[config.mk]
export PLATFORM = asap7
export DESIGN_NAME = uart_tx
export DESIGN_NICKNAME = d
export VERILOG_FILES = /design/src/rtl/uart_tx.sv
export SDC_FILE = /design/constraint.sdc
export NUM_CORES = 1
export LEC_CHECK = 0
export ABC_AREA = 1
export BUFFER_PORTS_ARGS = -buffer_cell BUFx2_ASAP7_75t_R
export CAP_MARGIN = 20
export CORE_UTILIZATION = 40
export CORNER = BC
export CTS_BUF_LIST = BUFx16f_ASAP7_75t_R
export CTS_CLUSTER_SIZE = 12
export DETAILED_ROUTE_END_ITERATION = 8
export GPL_ROUTABILITY_DRIVEN = 0
export PLACE_DENSITY = 0.72
export SLEW_MARGIN = 20
export SYNTH_ARGS = -nofsm -noshare
export SYNTH_HDL_FRONTEND = slang
export SYNTH_SLANG_ARGS = --single-unit
[constraint.sdc]
# times in ps, capacitances in fF
create_clock -name clk -period 320 [get_ports clk]
set_input_delay 96 -clock clk [delete_from_list [all_inputs] [get_ports clk]]
set_output_delay 96 -clock clk [all_outputs]
set_load 0.5 [all_outputs]
[src/rtl/uart_tx.sv]
// UART transmitter paced by the oversampling tick shared with the receiver.
// Frame: start bit, DATA_BITS data bits LSB first, optional even parity, one stop bit.
module uart_tx #(
    parameter int SAMPLES_PER_BIT = 16,
    parameter int DATA_BITS       = 8,
    parameter bit PARITY_EN       = 1'b0
) (
    input  logic                 clk,
    input  logic                 rst,
    input  logic                 sampleTick,
    input  logic                 txStart,
    input  logic [DATA_BITS-1:0] txData,
    output logic                 txOut,
    output logic                 txBusy,
    output logic                 txDone
);
    localparam int CNT_W = $clog2(SAMPLES_PER_BIT);
    localparam int IDX_W = $clog2(DATA_BITS + 1);
    localparam logic [CNT_W-1:0] CNT_LAST = CNT_W'(SAMPLES_PER_BIT - 1);
    localparam logic [IDX_W-1:0] IDX_LAST = IDX_W'(DATA_BITS - 1);

    typedef enum logic [2:0] {IDLE, START, DATA, PARITY, STOP} state_t;

    state_t               state_q,  state_d;
    logic [CNT_W-1:0]     cnt_q,    cnt_d;
    logic [IDX_W-1:0]     idx_q,    idx_d;
    logic [DATA_BITS-1:0] shift_q,  shift_d;
    logic                 parity_q, parity_d;
    logic                 tx_out_q, tx_out_d;
    logic                 done_q,   done_d;
    logic                 bit_end;

    // A bit ends on the tick that completes its SAMPLES_PER_BIT-th count.
    assign bit_end = sampleTick && (cnt_q == CNT_LAST);

    always_comb begin
        // NOTE: every next-state signal gets a default first so no branch can infer a latch.
        state_d  = state_q;
        cnt_d    = cnt_q;
        idx_d    = idx_q;
        shift_d  = shift_q;
        parity_d = parity_q;
        tx_out_d = tx_out_q;
        done_d   = 1'b0;

        if (state_q != IDLE && sampleTick) begin
            cnt_d = bit_end ? '0 : cnt_q + CNT_W'(1);
        end

        unique case (state_q)
            IDLE: begin
                if (txStart) begin
                    state_d  = START;
                    cnt_d    = '0;
                    idx_d    = '0;
                    shift_d  = txData;
                    parity_d = ^txData;
                    tx_out_d = 1'b0;
                end
            end
            START: begin
                if (bit_end) begin
                    state_d  = DATA;
                    tx_out_d = shift_q[0];
                end
            end
            DATA: begin
                if (bit_end) begin
                    shift_d = shift_q >> 1;
                    if (idx_q == IDX_LAST) begin
                        idx_d = '0;
                        if (PARITY_EN) begin
                            state_d  = PARITY;
                            tx_out_d = parity_q;
                        end else begin
                            state_d  = STOP;
                            tx_out_d = 1'b1;
                        end
                    end else begin
                        idx_d    = idx_q + IDX_W'(1);
                        tx_out_d = shift_q[1];
                    end
                end
            end
            PARITY: begin
                if (bit_end) begin
                    state_d  = STOP;
                    tx_out_d = 1'b1;
                end
            end
            STOP: begin
                if (bit_end) begin
                    state_d  = IDLE;
                    tx_out_d = 1'b1;
                    done_d   = 1'b1;
                end
            end
            default: begin
                state_d  = IDLE;
                tx_out_d = 1'b1;
            end
        endcase
    end

    // NOTE: sequential state updates use non-blocking assignments only.
    always_ff @(posedge clk or posedge rst) begin
        if (rst) begin
            state_q  <= IDLE;
            cnt_q    <= '0;
            idx_q    <= '0;
            shift_q  <= '0;
            parity_q <= 1'b0;
            tx_out_q <= 1'b1;
            done_q   <= 1'b0;
        end else begin
            state_q  <= state_d;
            cnt_q    <= cnt_d;
            idx_q    <= idx_d;
            shift_q  <= shift_d;
            parity_q <= parity_d;
            tx_out_q <= tx_out_d;
            done_q   <= done_d;
        end
    end

    assign txOut  = tx_out_q;
    assign txBusy = (state_q != IDLE);
    assign txDone = done_q;
endmodule
==> results of run 1 <==
[flip-flops by register name, indices dropped and copies added, names as in the netlist]
name	count
txDone	1
cnt_q	4
txOut	1
state_q	3
shift_q	8
idx_q	4
[worst min path at each step]
stage | endpoint
after CTS | shift_q[7]
after global routing | shift_q[7]
after detailed placement | shift_q[7]
final | shift_q[7]
after floorplan | shift_q[7]
after global placement | shift_q[7]
[layout make-up]
class	instances	area, sq um	share of cell area
timing repair buffer	14	1.021	0.04329
sequential	21	7.961	0.3377
clock inverter	1	0.05832	0.002474
tap	50	1.458	0.06184
tie	21	0.9185	0.03896
multi-input combinational	97	10.28	0.4360
clock buffer	3	0.9623	0.04082
inverter	20	0.9185	0.03896
[through the flow]
stage,area (sq um),setup slack [ps]
floorplan,20.73,121.5
global placement,22.56,73.12
detailed placement,22.56,71.39
CTS,23.58,63.11
global route,23.58,58.53
finish,23.58,62.79
[power by group]
part / switching (mW) / internal [mW] / total [mW]
clock network: 0.0392 / 0.0866 / 0.126
registers: 0.0469 / 0.158 / 0.205
logic: 0.207 / 0.145 / 0.353
total: 0.293 / 0.390 / 0.684
[cell families after synthesis]
group | after synthesis | synth area share
AO/OA/AOI/OAI | 30 | 0.1674
buffers and inverters | 25 | 0.07930
AND/OR/NAND/NOR | 65 | 0.3341
other | 1 | 0.002203
XOR/XNOR | 2 | 0.01615
flip-flops | 21 | 0.4009
[cells in the final DEF (no fill, tap or decap), drive strengths merged]
cell type  netlist  layout
AND2             2       2
AND3             1       1
AND4             1       1
AO21             2       2
AOI21            9       9
BUF              5      17
DFFASRHQN       21      21
INV             20      21
NAND2           34      34
NAND3            2       2
NOR2            15      15
NOR3             2       2
OA21             8       8
OAI21           11      11
OR2              7       7
OR3              1       1
TIEHI            1      21
XOR2             2       2
[layer usage]
layer / wire length, um / vias to the layer above / track usage
M5: 15 / 0 / 0.02944
M1: - / 488 / -
M7: 0 / - / 0
M2: 109 / 679 / 0.09853
M4: 15 / 10 / 0.01406
M3: 143 / 33 / 0.09591
M6: 0 / 0 / 0
==> results by group, run 1 <==
STA
  – Slew Limit Fails: 0
  – Period utilization: 0.8038
  – Setup TNS: 0 ps
  – Slew @ Worst Pin: 137.0 ps
  – Minimum clock period: roughly 260 ps
  – Final setup viols: 0
  – Worst Skew: 2.206 ps
  – Tightest hold margin: between 30 and 40 ps
  – Relative slew margins: 0.5720
  – Final hold violation count: 0
  – RSZ-0062 raised after global routing: no
  – Max Freq: between 3000 and 4000 MHz

Layout
  – # fillers: ~240
  – Share of cells above drive strength 1: 0.2825
  – Post-Layout Cell Count: between 200 and 250
  – Fin util: 0.5014
  – NumNets Final: 190
  – Ant diodes: 0
  – Layout overhead on the synthesized area: 18.72%

Detailed routing
  – TritonRoute pass-1 iters: 2
  – Routed WL per cell: roughly 1.3 um
  – Initial DRC count: 16
  – Drc violations: 0
  – Vias per inst: 5.330
  – Drt total wl: 284 um
  – Antenna viol nets, final: 0
  – Via count: ~1200

Worst setup path
  – Largest incremental delay on the critical path: ~64 ps
  – Cell Chain, Critical Path: NAND2x2, NOR2x2, INVx1, BUFx2
  – Crit Reg-Reg Endpoint: shift_q[2]
  – Levels on crit path: 4
  – Setup crit start: state_q[1]
  – Reg2reg start: state_q[0]
  – Worst setup path end: txBusy
  – FF-to-FF setup slack: 70 ps
  – CP Launch Type: flop
  – Critical path class: reg2out
  – Arr. time, crit path: 161 ps
  – Critical Path Slowest Stage Cell: DFFASRHQNx1
  – Worst Path Max Fanout: 6
  – CP delay by family, top: flip-flops
  – CP endpoint kind: output pin
  – CP required: roughly 220 ps
  – Worst Path Buf+Inv: 2
  – Reg2Reg Depth: 6

CTS
  – Worst skew pair latency: slightly below 30 ps
  – Clock root buffer: BUFx16f
  – Clock sink count: 21
  – Clock buffer depth: 2
  – Number of gates resized after cts: 0
  – Hold buffer count at cts: 0
  – CTS tree: done
  – Clk slew on worst S/H paths: between 9 and 10 ps
  – H-tree depth: 1
  – CTS buffer count: 3
  – Postcts setup bufs: 0

GRT
  – GRT Overall Usage: 0.04849
  – Grt total ovfl: 0
  – Vias in the first global route: between 1000 and 1500
  – First-pass GRT wire length: between 400 and 500 um
  – Largest net degree at the start of global routing: 22

Pwr
  – Total power: a little under 700 uW
  – Peak supply drop: between 5000 and 6000 uV
  – Leakage power: about 12 nW
  – Power density over cell area: 29000 nW/um^2

Die
  – Std-Cell Rows: 25
  – Initial Util: 0.4223
  – Core Region: about 47 sq um
  – I/O pin count: 15
  – Die X: approximately 9.0 um
  – Die footprint: just over 80 sq um
  – Die Y: around 9 um

Worst hold path
  – Tightest Hold Check Type: reg2reg
  – HP Start: shift_q[7]
  – Hold path depth: 1

Synth
  – #FFs+latches synth: 21
  – Post-Synthesis Cells: 144
  – Distinct cells, synth: 23
  – Synth cell count leaders: 26 x NAND2x1, 21 x DFFASRHQNx1, 18 x INVx1
  – Area leader, netlist: DFFASRHQNx1
  – Async SR Flop Fraction: 1.000
  – Ranking of synthesized cells by area: DFFASRHQNx1 40%, NAND2x1 11%, OAI21x1 6.5%
  – Mean Syn Cell Area: roughly 0.14 sq um
  – Seq/Total Area, Yosys: 0.4009
  – Dominant synthesized flop cell: DFFASRHQNx1
  – Count leader, synth: NAND2x1
  – Synth Warn #: 1
  – Post-synth top area share: 0.4009
  – Mapped cell area: roughly 20 sq um

Place
  – Port Buf Inserts: 14
  – DP HPWL: roughly 220 um
  – Placed Cells: between 200 and 250

Outcome
  – Status: completed

Run
  – Max_cap viols: 0
(Power assumes the default switching activity.)
==> inputs of run 2 (changes only) <==
- clock period: 320 -> 250 ps (I/O delays scaled with it)
==> run 2 against run 1 <==
  * Critical path depth unchanged
  * Register-to-register slack lost 36 ps
  * Worst hold slack improved by 0.77 ps
  * Setup slack got worse by 41 ps
  * Flip-flop and latch count did not move
  * Core utilization increased by 1.1 points
==> results by group, run 2 (synthesis gave the netlist of run 1 again) <==
STA
  – Setup TNS: 0 ps (unchanged)
  – Final hold violation count: 0 (unchanged)
  – Minimum clock period: 228.5 ps
  – Period utilization: 0.9141
  – Slew Limit Fails: 0 (unchanged)
  – Final setup viols: 0 (unchanged)
  – Worst Skew: 1.496 ps (-0.7101 ps)
  – Slew @ Worst Pin: 88.79 ps (-48.19 ps)
  – Max Freq: roughly 4400 MHz
  – Relative slew margins: 0.7225 (+0.1506)
  – Tightest hold margin: 40.38 ps (+0.7713 ps)
  – RSZ-0062 raised after global routing: no

Worst setup path
  – Arr. time, crit path: 154 ps (-8 ps)
  – Crit Reg-Reg Endpoint: idx_q[1]
  – CP required: 175 ps (-49 ps)
  – FF-to-FF setup slack: 34 ps (-36 ps)
  – Reg2Reg Depth: 7 (+1)
  – Critical path class: reg2out
  – CP Launch Type: flop
  – Worst Path Max Fanout: 5 (-1)
  – Reg2reg start: state_q[2]
  – CP endpoint kind: output pin

Detailed routing
  – Wire length on M4: 17 um (+13%)
  – Antenna viol nets, final: 0 (unchanged)
  – DRT M2 WL: 114 um (+4.6%)
  – Drt total wl: 300 um (+5.6%)
  – Via count: 1227 (+1.4%)
  – Length of routed M3 wiring: 154 um (+7.7%)
  – Drc violations: 0 (unchanged)
  – TritonRoute pass-1 iters: 2 (unchanged)
  – Vias per inst: 5.266 (-1.2%)
  – Initial DRC count: 35 (+19)
  – Routed WL per cell: 1.288 um (+2.9%)

Layout
  – NumNets Final: 196 (+3.2%)
  – Top flop regs: shift_q: 8 flops, cnt_q: 4 flops, idx_q: 4 flops
  – Commonest non-fill, non-tap cell in the layout: NAND2x1
  – Commonest non-fill, non-tap cells in the layout: 26 x NAND2x1, 21 x DFFASRHQNx1, 21 x TIEHIx1
  – Layout overhead on the synthesized area: 21.29%
  – Share of cells above drive strength 1: 0.3005 (+0.01806)
  – Ant diodes: 0 (unchanged)
  – Most flops, register: shift_q
  – Max FFs per register: 8 (unchanged)
  – Fin util: 0.5122 (+0.01085)

Worst hold path
  – Tightest Hold Check Type: reg2reg
  – Hold worst-path end: shift_q[7]
  – Hold path depth: 1 (unchanged)
  – HP Start: shift_q[7]

GRT
  – GRT Overall Usage: 0.05037 (+0.001883)
  – Largest net degree at the start of global routing: 16 (-27%)
  – First-pass GRT wire length: 516 um (+5.3%)
  – Vias in the first global route: 1243 (+3.8%)
  – Grt total ovfl: 0 (unchanged)

Place
  – DP HPWL: 238.6 um (+6.6%)
  – Port Buf Inserts: 14 (unchanged)

Die
  – Die footprint: 81.81 sq um (unchanged)
  – Std-Cell Rows: 25 (unchanged)
  – Die Y: 9.045 um (unchanged)
  – Initial Util: 0.4223 (unchanged)
  – Die X: 9.045 um (unchanged)
  – I/O pin count: 15 (unchanged)
  – Core Region: 47.02 sq um (unchanged)

CTS
  – CTS tree: done
  – Postcts setup bufs: 0 (unchanged)
  – H-tree depth: 1 (unchanged)
  – Clock buffer depth: 2 (unchanged)
  – Clock sink count: 21 (unchanged)
  – Number of gates resized after cts: 0 (unchanged)
  – Hold buffer count at cts: 0 (unchanged)
  – CTS buffer count: 3 (unchanged)
  – Worst skew pair latency: 29 ps (about the same)
  – Clock root buffer: BUFx16f
  – Clk slew on worst S/H paths: 8 ps (about the same)

Pwr
  – Total power: 892.2 uW (+30%)
  – Power density over cell area: 37040 nW/um^2 (+28%)
  – Peak supply drop: 6458 uV (+24%)
  – Leakage power: 12.10 nW (+3.6%)

Run
  – Max_cap viols: 0 (unchanged)

Outcome
  – Status: completed
run 2: cell count changes in the layout (fill, tap and decap cells not counted):
| cell | delta |
|---|---|
| BUFx3 | +6 |
| INVx1 | +1 |
| INVx2 | -1 |
run 2: cell type report:
class                      count  area, sq um
fill                         266        22.93
multi-input combinational     97        10.28
sequential                    21        7.961
timing repair buffer          20        1.545
tap                           50        1.458
clock buffer                   3       0.9623
inverter                      20       0.9185
tie                           21       0.9185
clock inverter                 1      0.04374
run 2: critical path, stage by stage, from the launching register on:
cell and delay (ps):
DFFASRHQNx1 59, NAND2x2 28, NOR2x2 15, INVx1 8, BUFx2 13
run 2: worst max-delay path by stage:
stage / start / to / slack (ps) / depth (start not counted)
floorplan: state_q[2] / shift_q[1] / 64 / 7
finish: state_q[2] / txBusy / 21 / 4
global route: state_q[2] / txBusy / 16 / 4
global placement: sampleTick / shift_q[0] / 39 / 6
detailed placement: sampleTick / shift_q[0] / 38 / 6
CTS: state_q[2] / txBusy / 21 / 4
run 2: stage by stage:
step	cell area [sq um]	setup slack (ps)	std cells
2_1_floorplan	20.73	64.03	164
3_3_place_gp	23.08	39.07	229
3_5_place_dp	23.08	37.80	229
4_1_cts	24.09	21.22	233
5_1_grt	24.09	16.11	233
6_report	24.09	21.47	233
run 2: routing by layer:
metal / global-route usage / up-vias / part of all wire
M7: 0 / - / 0
M3: 0.1011 / 39 / 0.51
M4: 0.01250 / 10 / 0.057
M2: 0.1076 / 678 / 0.38
M1: - / 500 / -
M6: 0 / 0 / 0
M5: 0.02508 / 0 / 0.043
run 2: power by group:
part	internal, mW	switching [mW]	leakage, nW
clock network	0.110	0.0490	0.995
registers	0.203	0.0543	2.35
logic	0.199	0.276	8.75
